File: config.mk
export PLATFORM = asap7
export DESIGN_NAME = multicycle_ctrl
export DESIGN_NICKNAME = d
export VERILOG_FILES = /design/src/rtl/multicycle_ctrl.sv
export SDC_FILE = /design/constraint.sdc
export NUM_CORES = 1
export LEC_CHECK = 0
export ABC_CLOCK_PERIOD_IN_PS = 188
export BUFFER_PORTS_ARGS = -buffer_cell BUFx3_ASAP7_75t_R
export CORE_MARGIN = 1
export CORE_UTILIZATION = 31
export CORNER = BC
export CTS_CLUSTER_DIAMETER = 40
export DETAILED_ROUTE_END_ITERATION = 8
export GPL_ROUTABILITY_DRIVEN = 0
export MAX_ROUTING_LAYER = M5
export PLACE_DENSITY = 0.56
export SLEW_MARGIN = 10
export SYNTH_ARGS = -nofsm -noshare
export SYNTH_HDL_FRONTEND = slang
export SYNTH_SLANG_ARGS = --single-unit
File: constraint.sdc
# times in ps, capacitances in fF
create_clock -name clk -period 188 [get_ports clk]
set_input_delay 37.6 -clock clk [delete_from_list [all_inputs] [get_ports clk]]
set_output_delay 37.6 -clock clk [all_outputs]
set_load 0.5 [all_outputs]
File: src/rtl/multicycle_ctrl.sv
// Moore control FSM for a multi-cycle MIPS datapath with a memory ready handshake.
// Optional performance counters are enabled by defining MULTICYCLE_CTRL_PERF_EN.
module multicycle_ctrl #(
  parameter int unsigned CNT_W = 32
) (
  input  logic             clk,
  input  logic             rst_n,
  input  logic [5:0]       opcode_i,
  input  logic             zero_i,
  input  logic             mem_ready_i,
  output logic             pc_write_o,
  output logic             ir_write_o,
  output logic             i_or_d_o,
  output logic             mem_read_o,
  output logic             mem_write_o,
  output logic             reg_write_o,
  output logic             mem_to_reg_o,
  output logic             reg_dst_o,
  output logic             ext_zero_o,
  output logic             alu_src_a_o,
  output logic [1:0]       alu_src_b_o,
  output logic [2:0]       alu_op_o,
  output logic [1:0]       pc_source_o,
  output logic             illegal_op_o,
  output logic [3:0]       state_o
`ifdef MULTICYCLE_CTRL_PERF_EN
  ,
  output logic [CNT_W-1:0] cyc_cnt_o,
  output logic [CNT_W-1:0] instr_cnt_o
`endif
);

  typedef enum logic [3:0] {
    StReset  = 4'd0,
    StFetch  = 4'd1,
    StDecode = 4'd2,
    StMemAdr = 4'd3,
    StMemRd  = 4'd4,
    StMemWb  = 4'd5,
    StMemWr  = 4'd6,
    StRtExe  = 4'd7,
    StRtWb   = 4'd8,
    StIExe   = 4'd9,
    StIWb    = 4'd10,
    StBranch = 4'd11,
    StJump   = 4'd12,
    StTrap   = 4'd13
  } state_e;

  localparam logic [5:0] OpRtype = 6'h00;
  localparam logic [5:0] OpJ     = 6'h02;
  localparam logic [5:0] OpBeq   = 6'h04;
  localparam logic [5:0] OpBne   = 6'h05;
  localparam logic [5:0] OpAddi  = 6'h08;
  localparam logic [5:0] OpSlti  = 6'h0A;
  localparam logic [5:0] OpAndi  = 6'h0C;
  localparam logic [5:0] OpOri   = 6'h0D;
  localparam logic [5:0] OpXori  = 6'h0E;
  localparam logic [5:0] OpLui   = 6'h0F;
  localparam logic [5:0] OpLw    = 6'h23;
  localparam logic [5:0] OpSw    = 6'h2B;

  localparam logic [2:0] AluAdd   = 3'b000;
  localparam logic [2:0] AluSub   = 3'b001;
  localparam logic [2:0] AluAnd   = 3'b010;
  localparam logic [2:0] AluOr    = 3'b011;
  localparam logic [2:0] AluXor   = 3'b100;
  localparam logic [2:0] AluSlt   = 3'b101;
  localparam logic [2:0] AluLui   = 3'b110;
  localparam logic [2:0] AluFunct = 3'b111;

  state_e     state_q, state_d;

  logic       i_or_d_q, i_or_d_d;
  logic       mem_read_q, mem_read_d;
  logic       mem_write_q, mem_write_d;
  logic       reg_write_q, reg_write_d;
  logic       mem_to_reg_q, mem_to_reg_d;
  logic       reg_dst_q, reg_dst_d;
  logic       ext_zero_q, ext_zero_d;
  logic       alu_src_a_q, alu_src_a_d;
  logic [1:0] alu_src_b_q, alu_src_b_d;
  logic [2:0] alu_op_q, alu_op_d;
  logic [1:0] pc_source_q, pc_source_d;
  logic       illegal_op_q, illegal_op_d;
  // Unconditional PC load (JUMP, TRAP); FETCH and BRANCH loads depend on live inputs.
  logic       pc_jump_q, pc_jump_d;

  logic [2:0] imm_alu_op;
  logic       imm_ext_zero;
  logic       branch_taken;

  always_comb begin
    imm_alu_op   = AluAdd;
    imm_ext_zero = 1'b0;
    case (opcode_i)
      OpAddi: imm_alu_op = AluAdd;
      OpSlti: imm_alu_op = AluSlt;
      OpAndi: begin
        imm_alu_op   = AluAnd;
        imm_ext_zero = 1'b1;
      end
      OpOri: begin
        imm_alu_op   = AluOr;
        imm_ext_zero = 1'b1;
      end
      OpXori: begin
        imm_alu_op   = AluXor;
        imm_ext_zero = 1'b1;
      end
      OpLui:   imm_alu_op = AluLui;
      default: imm_alu_op = AluAdd;
    endcase
  end

  assign branch_taken = ((opcode_i == OpBeq) && zero_i) || ((opcode_i == OpBne) && !zero_i);

  always_comb begin
    state_d = state_q;
    case (state_q)
      StReset:  state_d = StFetch;
      StFetch:  if (mem_ready_i) state_d = StDecode;
      StDecode: begin
        case (opcode_i)
          OpRtype:     state_d = StRtExe;
          OpLw, OpSw:  state_d = StMemAdr;
          OpBeq, OpBne: state_d = StBranch;
          OpJ:         state_d = StJump;
          OpAddi, OpSlti, OpAndi, OpOri, OpXori, OpLui: state_d = StIExe;
          default:     state_d = StTrap;
        endcase
      end
      StMemAdr: state_d = (opcode_i == OpSw) ? StMemWr : StMemRd;
      StMemRd:  if (mem_ready_i) state_d = StMemWb;
      StMemWb:  state_d = StFetch;
      StMemWr:  if (mem_ready_i) state_d = StFetch;
      StRtExe:  state_d = StRtWb;
      StRtWb:   state_d = StFetch;
      StIExe:   state_d = StIWb;
      StIWb:    state_d = StFetch;
      StBranch: state_d = StFetch;
      StJump:   state_d = StFetch;
      StTrap:   state_d = StFetch;
      default:  state_d = StFetch;
    endcase
  end

  // Outputs are decoded from the next state so they are registered alongside it.
  always_comb begin
    i_or_d_d     = 1'b0;
    mem_read_d   = 1'b0;
    mem_write_d  = 1'b0;
    reg_write_d  = 1'b0;
    mem_to_reg_d = 1'b0;
    reg_dst_d    = 1'b0;
    ext_zero_d   = 1'b0;
    alu_src_a_d  = 1'b0;
    alu_src_b_d  = 2'b00;
    alu_op_d     = AluAdd;
    pc_source_d  = 2'b00;
    illegal_op_d = 1'b0;
    pc_jump_d    = 1'b0;
    case (state_d)
      StFetch: begin
        mem_read_d  = 1'b1;
        alu_src_b_d = 2'b01;
      end
      StDecode: alu_src_b_d = 2'b11;
      StMemAdr: begin
        alu_src_a_d = 1'b1;
        alu_src_b_d = 2'b10;
      end
      StMemRd: begin
        mem_read_d = 1'b1;
        i_or_d_d   = 1'b1;
      end
      StMemWb: begin
        reg_write_d  = 1'b1;
        mem_to_reg_d = 1'b1;
      end
      StMemWr: begin
        mem_write_d = 1'b1;
        i_or_d_d    = 1'b1;
      end
      StRtExe: begin
        alu_src_a_d = 1'b1;
        alu_op_d    = AluFunct;
      end
      StRtWb: begin
        reg_write_d = 1'b1;
        reg_dst_d   = 1'b1;
      end
      StIExe: begin
        alu_src_a_d = 1'b1;
        alu_src_b_d = 2'b10;
        alu_op_d    = imm_alu_op;
        ext_zero_d  = imm_ext_zero;
      end
      StIWb: begin
        reg_write_d = 1'b1;
        ext_zero_d  = imm_ext_zero;
      end
      StBranch: begin
        alu_src_a_d = 1'b1;
        alu_op_d    = AluSub;
        pc_source_d = 2'b01;
      end
      StJump: begin
        pc_jump_d   = 1'b1;
        pc_source_d = 2'b10;
      end
      StTrap: begin
        pc_jump_d    = 1'b1;
        pc_source_d  = 2'b11;
        illegal_op_d = 1'b1;
      end
      default: ;
    endcase
  end

  always_ff @(posedge clk or negedge rst_n) begin
    if (!rst_n) begin
      state_q      <= StReset;
      i_or_d_q     <= 1'b0;
      mem_read_q   <= 1'b0;
      mem_write_q  <= 1'b0;
      reg_write_q  <= 1'b0;
      mem_to_reg_q <= 1'b0;
      reg_dst_q    <= 1'b0;
      ext_zero_q   <= 1'b0;
      alu_src_a_q  <= 1'b0;
      alu_src_b_q  <= 2'b00;
      alu_op_q     <= AluAdd;
      pc_source_q  <= 2'b00;
      illegal_op_q <= 1'b0;
      pc_jump_q    <= 1'b0;
    end else begin
      state_q      <= state_d;
      i_or_d_q     <= i_or_d_d;
      mem_read_q   <= mem_read_d;
      mem_write_q  <= mem_write_d;
      reg_write_q  <= reg_write_d;
      mem_to_reg_q <= mem_to_reg_d;
      reg_dst_q    <= reg_dst_d;
      ext_zero_q   <= ext_zero_d;
      alu_src_a_q  <= alu_src_a_d;
      alu_src_b_q  <= alu_src_b_d;
      alu_op_q     <= alu_op_d;
      pc_source_q  <= pc_source_d;
      illegal_op_q <= illegal_op_d;
      pc_jump_q    <= pc_jump_d;
    end
  end

  assign ir_write_o   = (state_q == StFetch) && mem_ready_i;
  assign pc_write_o   = pc_jump_q || ((state_q == StFetch) && mem_ready_i) ||
                        ((state_q == StBranch) && branch_taken);
  assign i_or_d_o     = i_or_d_q;
  assign mem_read_o   = mem_read_q;
  assign mem_write_o  = mem_write_q;
  assign reg_write_o  = reg_write_q;
  assign mem_to_reg_o = mem_to_reg_q;
  assign reg_dst_o    = reg_dst_q;
  assign ext_zero_o   = ext_zero_q;
  assign alu_src_a_o  = alu_src_a_q;
  assign alu_src_b_o  = alu_src_b_q;
  assign alu_op_o     = alu_op_q;
  assign pc_source_o  = pc_source_q;
  assign illegal_op_o = illegal_op_q;
  assign state_o      = state_q;

`ifdef MULTICYCLE_CTRL_PERF_EN
  logic [CNT_W-1:0] cyc_cnt_q, instr_cnt_q;
  logic             instr_done;

  // Trap completions are deliberately excluded from the retired-instruction count.
  assign instr_done = (state_d == StFetch) &&
                      (state_q inside {StMemWb, StMemWr, StRtWb, StIWb, StBranch, StJump});

  always_ff @(posedge clk or negedge rst_n) begin
    if (!rst_n) begin
      cyc_cnt_q   <= '0;
      instr_cnt_q <= '0;
    end else begin
      if (state_q != StReset) cyc_cnt_q <= cyc_cnt_q + 1'b1;
      if (instr_done) instr_cnt_q <= instr_cnt_q + 1'b1;
    end
  end

  assign cyc_cnt_o   = cyc_cnt_q;
  assign instr_cnt_o = instr_cnt_q;
`endif

endmodule
==> results_dict.tcl, run 1 <==
set metrics [dict create \
    die_w_um 9.42 \
    final_cells 277 \
    synthFlopType "DFFASRHQNx1" \
    clock_latency_ps 33 \
    clkSlewWorstSetupHoldPaths_ps 23 \
    vias_per_cell 5.29 \
    cts_tree "built" \
    overflow 0 \
    initial_utilization 0.317 \
    dp_hpwl_um 304 \
    wl_per_cell_um 1.32 \
    cp.buffers_inverters 2 \
    ys_types 29 \
    synth.area.top_cells "DFFASRHQNx1 (44%), INVx1 (6.9%), AND3x1 (5.1%)" \
    synth_warnings 1 \
    regArea_um2 7.58 \
    slowest_delay_ps 48 \
    path_cells "BUFx3, NOR2x1, AND2x4, AND3x1, OR3x1, BUFx3" \
    postPlaceCellArea_um2 24.7 \
    final_core_util 0.493 \
    fmax_mhz 4800 \
    io_pins 32 \
    worstSetupEndpoint "pc_write_o" \
    rows 27 \
    synth_seq_area_share 0.444 \
    outcome "finished with violations" \
    drt_pass1_iterations 2 \
    final.min_clock_period_ps 208 \
    worstPathArrival_ps 171 \
    ys_async_sr_fraction 1.00 \
    slew_headroom 0.854 \
    crit_family "simple AND/OR/NAND/NOR gates" \
    synth.ff_latch_count 20 \
    final.setup.tns_ps -175 \
    die-area_um2 88.8 \
    crit_path_top_delay_cell "DFFASRHQNx1" \
    place_inst 262 \
    skew_ps 2.85 \
    detail-route-antenna-nets 0 \
    worstPathRequired_ps 150 \
    die_h_um 9.42 \
    finalNetCount 235 \
    cp-startpoint "state_o[1]$_DFF_PN0_" \
    drtIter0Drc 6 \
    clock_sinks 20 \
    syn_area_um2 17.1 \
    slew_viol_final 0 \
    vias 1464 \
    synth.avg_cell_area_um2 0.130 \
    syn_to_final_growth_pct 55.5 \
    clk_path_buf_depth 2 \
    rsz0062_at_grt "yes" \
    path_depth 6 \
    fin_crit_sh 1.11 \
    grt_pass1_wl_um 619 \
    cts-root-buf "BUFx2" \
    power_density_nw_per_um2 32100 \
    path_common_cell "BUFx3" \
    n_fill_cell 302 \
    r2r_cells 7 \
    finalInstanceArea_um2 26.6 \
    drcViolationCount 0 \
    r2r-end "ext_zero_o$_DFF_PN0_" \
    grt_max_degree 21 \
    cts_made_buffers 3 \
    tightest_slew_ps 46.8 \
    finalHoldViolCount 0 \
    leakagePower_nw 16.1 \
    crit_type "register to primary output" \
    diodes 0 \
    r2r_slack_ps -20 \
    core-area_um2 53.9 \
    numPortBuffers 31 \
    start_kind "register" \
    cap_violations 0 \
    cts_hold_buffers 0 \
    grt_pass1_vias 1446 \
    h-tree-depth 1 \
    hold_class "input pin to asynchronous set/reset pin" \
    endpoint_kind "primary output" \
    violations "negative setup slack" \
    cp_max_fo 2 \
    timing.rr.start "state_o[1]$_DFF_PN0_" \
    vdd_drop_max_mv 6.36 \
    multi_input_area_um2 7.90 \
    synth_top_area_frac 0.444 \
    grt_use_total 0.0691 \
    finalSetupViolCount 16 \
    drt-total-wl_um 365 \
    postLayoutSetupSlackWorst_ps -20.4 \
    syn_inst 131 \
    drive_gt1_frac 0.534 \
    synth_top_cell_by_area "DFFASRHQNx1" \
]
registers in the layout (all words and copies together) (netlist names):
register and cells:
mem_write_o 1, i_or_d_o 1, reg_dst_o 1, alu_src_b_o 2, reg_write_o 1, state_o 4, pc_jump_q 1, pc_source_o 1
alu_op_o 3, mem_read_o 1, ext_zero_o 1, alu_src_a_o 1, mem_to_reg_o 1, illegal_op_o 1
power by group:
part           internal [mW]  leakage, nW  switching, mW
sequential             0.180         2.09         0.0198
clock                 0.0219        0.130         0.0443
combinational          0.350         13.9          0.237
total                  0.552         16.1          0.301
cells by family (layout without fill, tap and decap cells):
group | after synthesis | in the layout | share of synthesized area
and+or+nand+nor | 46 | 46 | 0.256
buffers and inverters | 37 | 110 | 0.119
AOI/OAI and AO/OA | 25 | 25 | 0.160
DFF | 20 | 20 | 0.444
xor gates and xnor gates | 2 | 2 | 0.0188
other | 1 | 20 | 0.00256
layer usage:
metal / share of wire / global-route usage / vias to the layer above / wire length (um)
M7: 0 / - / - / 0
M6: 0 / - / 0 / 0
M5: 0.036 / 0.0175 / 0 / 13
M4: 0.049 / 0.0107 / 21 / 18
M3: 0.55 / 0.122 / 54 / 199
M2: 0.37 / 0.104 / 791 / 134
M1: - / - / 598 / -
per-stage QoR:
step                hold WS (ps)  power, mW  worst slack, ps
floorplan                   20.7      0.484            -11.1
CTS                         3.84      0.813            -19.4
detailed placement          40.5      0.678            -13.4
finish                      3.06      0.854            -20.4
global placement            40.6      0.675            -14.7
global route                1.47      0.887            -26.1
how the worst min path moves through the flow:
stage / to / slack, ps
5_1_grt: alu_op_o[2]$_DFF_PN0_ / 1
4_1_cts: alu_op_o[1]$_DFF_PN0_ / 4
2_1_floorplan: alu_op_o[0]$_DFF_PN0_ / 21
6_report: alu_op_o[1]$_DFF_PN0_ / 3
3_5_place_dp: ext_zero_o$_DFF_PN0_ / 41
3_3_place_gp: alu_op_o[1]$_DFF_PN0_ / 41
cell type report:
| cell class | instances | area share |
|---|---|---|
| Timing Repair Buffer | 76 | 0.259 |
| Tap cell | 54 | 0.0593 |
| Sequential cell | 20 | 0.285 |
| Inverter | 31 | 0.0576 |
| Tie cell | 20 | 0.0329 |
| Clock buffer | 3 | 0.00823 |
| Multi-Input combinational cell | 73 | 0.297 |
layout by cell type, fill, tap and decap left out, drive strengths merged, types with 4 or more instances in the layout:
cell type / count
AND2: 8
AND3: 10
AND4: 7
AO21: 9
BUF: 79
DFFASRHQN: 20
INV: 31
NAND2: 4
NOR2: 4
OA21: 7
OR3: 4
TIEHI: 20
Yosys cell counts (3+ instances only):
library cell,instances
OA21x2,7
AND2x2,8
AND3x1,10
AO21x1,8
DFFASRHQNx1,20
NAND2x1,4
NOR2x1,4
AND4x1,3
INVx1,27
OA211x2,3
AOI21x1,3
AND4x2,4
OR3x1,4
AND5x1,3
INVx2,4
repair_timing:
action / 4_1_cts / 5_1_grt
setup endpoints to repair: 13 / 17
pin swaps: 18 / 11
setup buffers: 8 / 5
cloned: 0 / 0
resized for setup: 10 / 5
No activity file was read; power rests on OpenSTA's default activity.
==> run 2, diff against run 1 <==
--- a/config.mk
+++ b/config.mk
@@ -15,6 +15,7 @@
 export GPL_ROUTABILITY_DRIVEN = 0
 export MAX_ROUTING_LAYER = M5
 export PLACE_DENSITY = 0.56
+export SETUP_SLACK_MARGIN = 40.0
 export SLEW_MARGIN = 10
 export SYNTH_ARGS = -nofsm -noshare
 export SYNTH_HDL_FRONTEND = slang
==> run 2 against run 1 <==
The run still ends with negative setup slack unresolved; routed wire length down 3.0%; clock power about the same; final cell count down 2.5%; final area down 1.8%; worst setup slack worse by 4.6 ps; fmax down 2.1%; clock skew down 0.85 ps; largest cell class unchanged.
==> results_dict.tcl, run 2 (synthesis gave the netlist of run 1 again) <==
set metrics [dict create \
    syn_to_final_growth_pct 52.7 \
    core-area_um2 53.9 \
    crit_type "register to primary output" \
    cts_tree "built" \
    worstSetupEndpoint "pc_write_o" \
    drtIter0Drc 34 \
    slowest_delay_ps 53 \
    rsz0062_at_grt "yes" \
    cp_max_fo 4 \
    start_kind "register" \
    wl_per_cell_um 1.31 \
    cts-root-buf "BUFx2" \
    fmax_mhz 4700 \
    rows 27 \
    vdd_drop_max_mv 4.74 \
    path_cells "BUFx3, NOR2x1, AND2x2, AND3x1, OR3x1, BUFx3" \
    violations "negative setup slack" \
    final_cells 270 \
    grt_max_degree 21 \
    path_common_cell "BUFx3" \
    overflow 0 \
    final.setup.tns_ps -188 \
    clock_latency_ps 33 \
    leakagePower_nw 15.6 \
    m2_length_um 128 \
    grt_pass1_vias 1430 \
    fin_crit_sh 1.13 \
    clk_path_buf_depth 2 \
    drcViolationCount 0 \
    drt_pass1_iterations 2 \
    drive_gt1_frac 0.523 \
    outcome "finished with violations" \
    die-area_um2 88.8 \
    worstPathRequired_ps 150 \
    cts_hold_buffers 0 \
    postPlaceCellArea_um2 24.9 \
    place_inst 260 \
    io_pins 32 \
    hold_class "input pin to asynchronous set/reset pin" \
    finalHoldViolCount 0 \
    cts_made_buffers 3 \
    numPortBuffers 31 \
    endpoint_kind "primary output" \
    grt_use_total 0.0677 \
    h-tree-depth 1 \
    clkSlewWorstSetupHoldPaths_ps 22 \
    tightest_slew_ps 45.4 \
    final.min_clock_period_ps 213 \
    clock_sinks 20 \
    skew_ps 2.00 \
    n_fill_cell 300 \
    worstPathArrival_ps 175 \
    power_density_nw_per_um2 31100 \
    m4_length_um 19 \
    cap_violations 0 \
    slew_viol_final 0 \
    slew_headroom 0.858 \
    largest_reg_flops 4 \
    postLayoutSetupSlackWorst_ps -24.9 \
    wl_m3_um 188 \
    finalNetCount 228 \
    r2r-end "ext_zero_o$_DFF_PN0_" \
    die_h_um 9.42 \
    dp_hpwl_um 299 \
    vias_per_cell 5.26 \
    cp-startpoint "state_o[1]$_DFF_PN0_" \
    layout_common_cells "BUFx3 (63), INVx1 (21), DFFASRHQNx1 (20), TIEHIx1 (20), AND3x1 (9)" \
    final_common_cell "BUFx3" \
    grt_pass1_wl_um 596 \
    diodes 0 \
    detail-route-antenna-nets 0 \
    drt-total-wl_um 354 \
    power.total_mw 0.812 \
    crit_path_top_delay_cell "DFFASRHQNx1" \
    die_w_um 9.42 \
    vias 1419 \
    r2r_slack_ps -21 \
    timing.rr.start "state_o[1]$_DFF_PN0_" \
    finalSetupViolCount 14 \
    initial_utilization 0.317 \
    r2r_cells 7 \
    finalInstanceArea_um2 26.1 \
    hold_slack_ps 4.10 \
]
-- run 2: per-layer routing --
metal  GRT usage  part of all wire  up-vias
M7             -                 0        -
M6             -                 0        0
M5        0.0248             0.048        0
M4        0.0121             0.054       23
M3         0.114              0.53       50
M2         0.100              0.36      762
M1             -                 -      584
-- run 2: report_power, final --
part	switching, mW	internal (mW)	leakage, nW	total, mW
clock	0.0440	0.0219	0.130	0.0659
combinational	0.228	0.319	13.4	0.547
sequential	0.0187	0.180	2.09	0.199
-- run 2: worst min-delay path by stage --
stage	from	slack, ps	cells past startpoint	to
floorplan	rst_n	21	0	alu_op_o[0]$_DFF_PN0_
global placement	rst_n	41	1	pc_jump_q$_DFF_PN0_
detailed placement	rst_n	41	1	pc_jump_q$_DFF_PN0_
CTS	rst_n	4	1	pc_jump_q$_DFF_PN0_
global route	rst_n	2	1	pc_jump_q$_DFF_PN0_
finish	rst_n	4	1	pc_jump_q$_DFF_PN0_
-- run 2: what timing repair did --
action                     in CTS  in global routing
setup buffers                   7                  0
pin swaps                      12                  3
hold endpoints to repair        0                  0
setup endpoints to repair      22                 23
gates resized for setup         8                  2
-- run 2: layout make-up --
type / instances / area, um^2 / share of cell area
Multi-Input combinational cell: 73 / 7.84 / 0.301
Inverter: 31 / 1.62 / 0.0620
Tap cell: 54 / 1.57 / 0.0603
Timing Repair Buffer: 69 / 6.39 / 0.245
Clock buffer: 3 / 0.219 / 0.00838
Sequential cell: 20 / 7.58 / 0.291
Tie cell: 20 / 0.875 / 0.0335
-- run 2: metrics by stage --
stage	utilization	worst slack (ps)
finish	0.484	-24.9
global route	0.484	-30.9
CTS	0.483	-25.1
detailed placement	0.461	-14.3
global placement	0.461	-11.7
floorplan	-	-11.0
-- run 2: worst max-delay path, delay by kind of cell (launching register included) --
family	cells	cell delay, ps
buf+inv	2	31
simple gates	4	57
flops	1	53
==> run 3, diff against run 2 <==
--- a/config.mk
+++ b/config.mk
@@ -5,7 +5,7 @@
 export SDC_FILE = /design/constraint.sdc
 export NUM_CORES = 1
 export LEC_CHECK = 0
-export ABC_CLOCK_PERIOD_IN_PS = 188
+export ABC_CLOCK_PERIOD_IN_PS = 210
 export BUFFER_PORTS_ARGS = -buffer_cell BUFx3_ASAP7_75t_R
 export CORE_MARGIN = 1
 export CORE_UTILIZATION = 31
@@ -14,7 +14,7 @@
 export DETAILED_ROUTE_END_ITERATION = 8
 export GPL_ROUTABILITY_DRIVEN = 0
 export MAX_ROUTING_LAYER = M5
-export PLACE_DENSITY = 0.56
+export PLACE_DENSITY = 0.54
 export SETUP_SLACK_MARGIN = 40.0
 export SLEW_MARGIN = 10
 export SYNTH_ARGS = -nofsm -noshare
==> constraint.sdc (replaced) <==
# times in ps, capacitances in fF
create_clock -name clk -period 210 [get_ports clk]
set_input_delay 42 -clock clk [delete_from_list [all_inputs] [get_ports clk]]
set_output_delay 42 -clock clk [all_outputs]
set_load 0.5 [all_outputs]
==> run 3 against run 2 <==
The run still ends with negative setup slack unresolved; clock power is 10% lower; worst setup slack better by 22 ps; register-to-register slack gained 23 ps; final cell count rose by 0.37%; critical endpoint unchanged.
==> results_dict.tcl, run 3 (synthesis gave the netlist of run 1 again) <==
set metrics [dict create \
    grt_pass1_vias 1389 \
    drt-total-wl_um 352 \
    largest_reg_flops 4 \
    diodes 0 \
    initial_utilization 0.317 \
    tightest_slew_ps 45.8 \
    r2r_slack_ps 2 \
    core-area_um2 53.9 \
    hold_slack_ps 7.74 \
    detail-route-antenna-nets 0 \
    worstSetupEndpoint "pc_write_o" \
    rows 27 \
    power.total_mw 0.791 \
    crit_family "simple AND/OR/NAND/NOR gates" \
    overflow 0 \
    violations "negative setup slack" \
    worstPathArrival_ps 170 \
    clock_sinks 20 \
    fin_crit_sh 1.01 \
    postPlaceCellArea_um2 23.2 \
    cp.buffers_inverters 2 \
    drt_pass1_iterations 2 \
    crit_path_top_delay_cell "DFFASRHQNx1" \
    postLayoutSetupSlackWorst_ps -2.47 \
    vias_per_cell 5.23 \
    slew_headroom 0.857 \
    vdd_drop_max_mv 5.57 \
    die_h_um 9.42 \
    cts_tree "built" \
    power_density_nw_per_um2 29800 \
    finalHoldViolCount 0 \
    m2_length_um 126 \
    cts-root-buf "BUFx2" \
    grt_use_total 0.0659 \
    final_cells 271 \
    start_kind "register" \
    grt_pass1_wl_um 585 \
    slew_viol_final 0 \
    drive_gt1_frac 0.521 \
    final_common_cell "BUFx3" \
    layout_common_cells "BUFx3 (60), INVx1 (23), DFFASRHQNx1 (20), TIEHIx1 (20), BUFx6f (10)" \
    die-area_um2 88.8 \
    rsz0062_at_grt "yes" \
    n_fill_cell 300 \
    finalNetCount 229 \
    cap_violations 0 \
    cp-startpoint "state_o[1]$_DFF_PN0_" \
    syn_to_final_growth_pct 55.5 \
    clkSlewWorstSetupHoldPaths_ps 22 \
    finalInstanceArea_um2 26.6 \
    top_layer_used "M5" \
    cp_max_fo 3 \
    dp_hpwl_um 283 \
    worstPathRequired_ps 168 \
    wl_m3_um 186 \
    fmax_mhz 4710 \
    path_depth 6 \
    wl_per_cell_um 1.30 \
    clk_path_buf_depth 2 \
    pre_cts_ws_ps -3.06 \
    drcViolationCount 0 \
    final_core_util 0.493 \
    path_cells "BUFx3, NOR2x2, AND2x4, AND3x1, OR3x1, BUFx3" \
    m4_length_um 23 \
    io_pins 32 \
    slowest_delay_ps 51 \
    timing.rr.start "state_o[1]$_DFF_PN0_" \
    finalSetupViolCount 1 \
    final.setup.tns_ps -2.47 \
    h-tree-depth 1 \
    endpoint_kind "primary output" \
    outcome "finished with violations" \
    r2r-end "ext_zero_o$_DFF_PN0_" \
    skew_ps 2.50 \
    place_inst 244 \
    numPortBuffers 31 \
    vias 1418 \
    final.min_clock_period_ps 212 \
    path_common_cell "BUFx3" \
    crit_type "register to primary output" \
    cts_made_buffers 3 \
    hold_class "input pin to asynchronous set/reset pin" \
    drtIter0Drc 32 \
    r2r_cells 7 \
    die_w_um 9.42 \
    grt_max_degree 21 \
    clock_latency_ps 33 \
    leakagePower_nw 16.4 \
]
## run 3: changes by cell type in the layout (fill, tap and decap cells not counted), moves of 2 or more
cell,change
AND2x2,-2
INVx1,+2
BUFx3,-3
AND2x4,+2
INVx2,-2
BUFx6f,+4
## run 3: worst min path at each step
stage / end / slack [ps] / cells after the start
after detailed placement: pc_jump_q$_DFF_PN0_ / 45 / 1
final: pc_jump_q$_DFF_PN0_ / 8 / 1
after floorplan: alu_op_o[0]$_DFF_PN0_ / 25 / 0
after global placement: pc_jump_q$_DFF_PN0_ / 45 / 1
after CTS: pc_jump_q$_DFF_PN0_ / 8 / 1
after global routing: pc_jump_q$_DFF_PN0_ / 7 / 1
## run 3: metal layers
metal | global-route usage | vias to the layer above
M2 | 0.0982 | 750
M4 | 0.0112 | 18
M1 | - | 586
M3 | 0.111 | 64
M7 | - | -
M6 | - | 0
M5 | 0.0239 | 0
## run 3: what timing repair did
item	4_1_cts	5_1_grt
pin swaps	17	12
hold endpoints to repair	0	0
endpoints found under the setup margin	20	21
hold buffers	0	0
gates resized for setup	10	11
gates cloned	0	0
setup buffers	16	8
## run 3: final cells by class
class | count | area [um^2] | share of cell area
inverters | 31 | 1.60 | 0.0603
well taps | 54 | 1.57 | 0.0592
tie cells | 20 | 0.875 | 0.0329
multi-input cells | 73 | 8.02 | 0.302
clock buffers | 3 | 0.219 | 0.00823
flip-flops and latches | 20 | 7.58 | 0.285
repair buffers | 70 | 6.71 | 0.252
## run 3: power by group
group	total, mW	internal (mW)	switching, mW
Clock	0.0590	0.0196	0.0394
Sequential	0.177	0.161	0.0159
Combinational	0.555	0.335	0.220
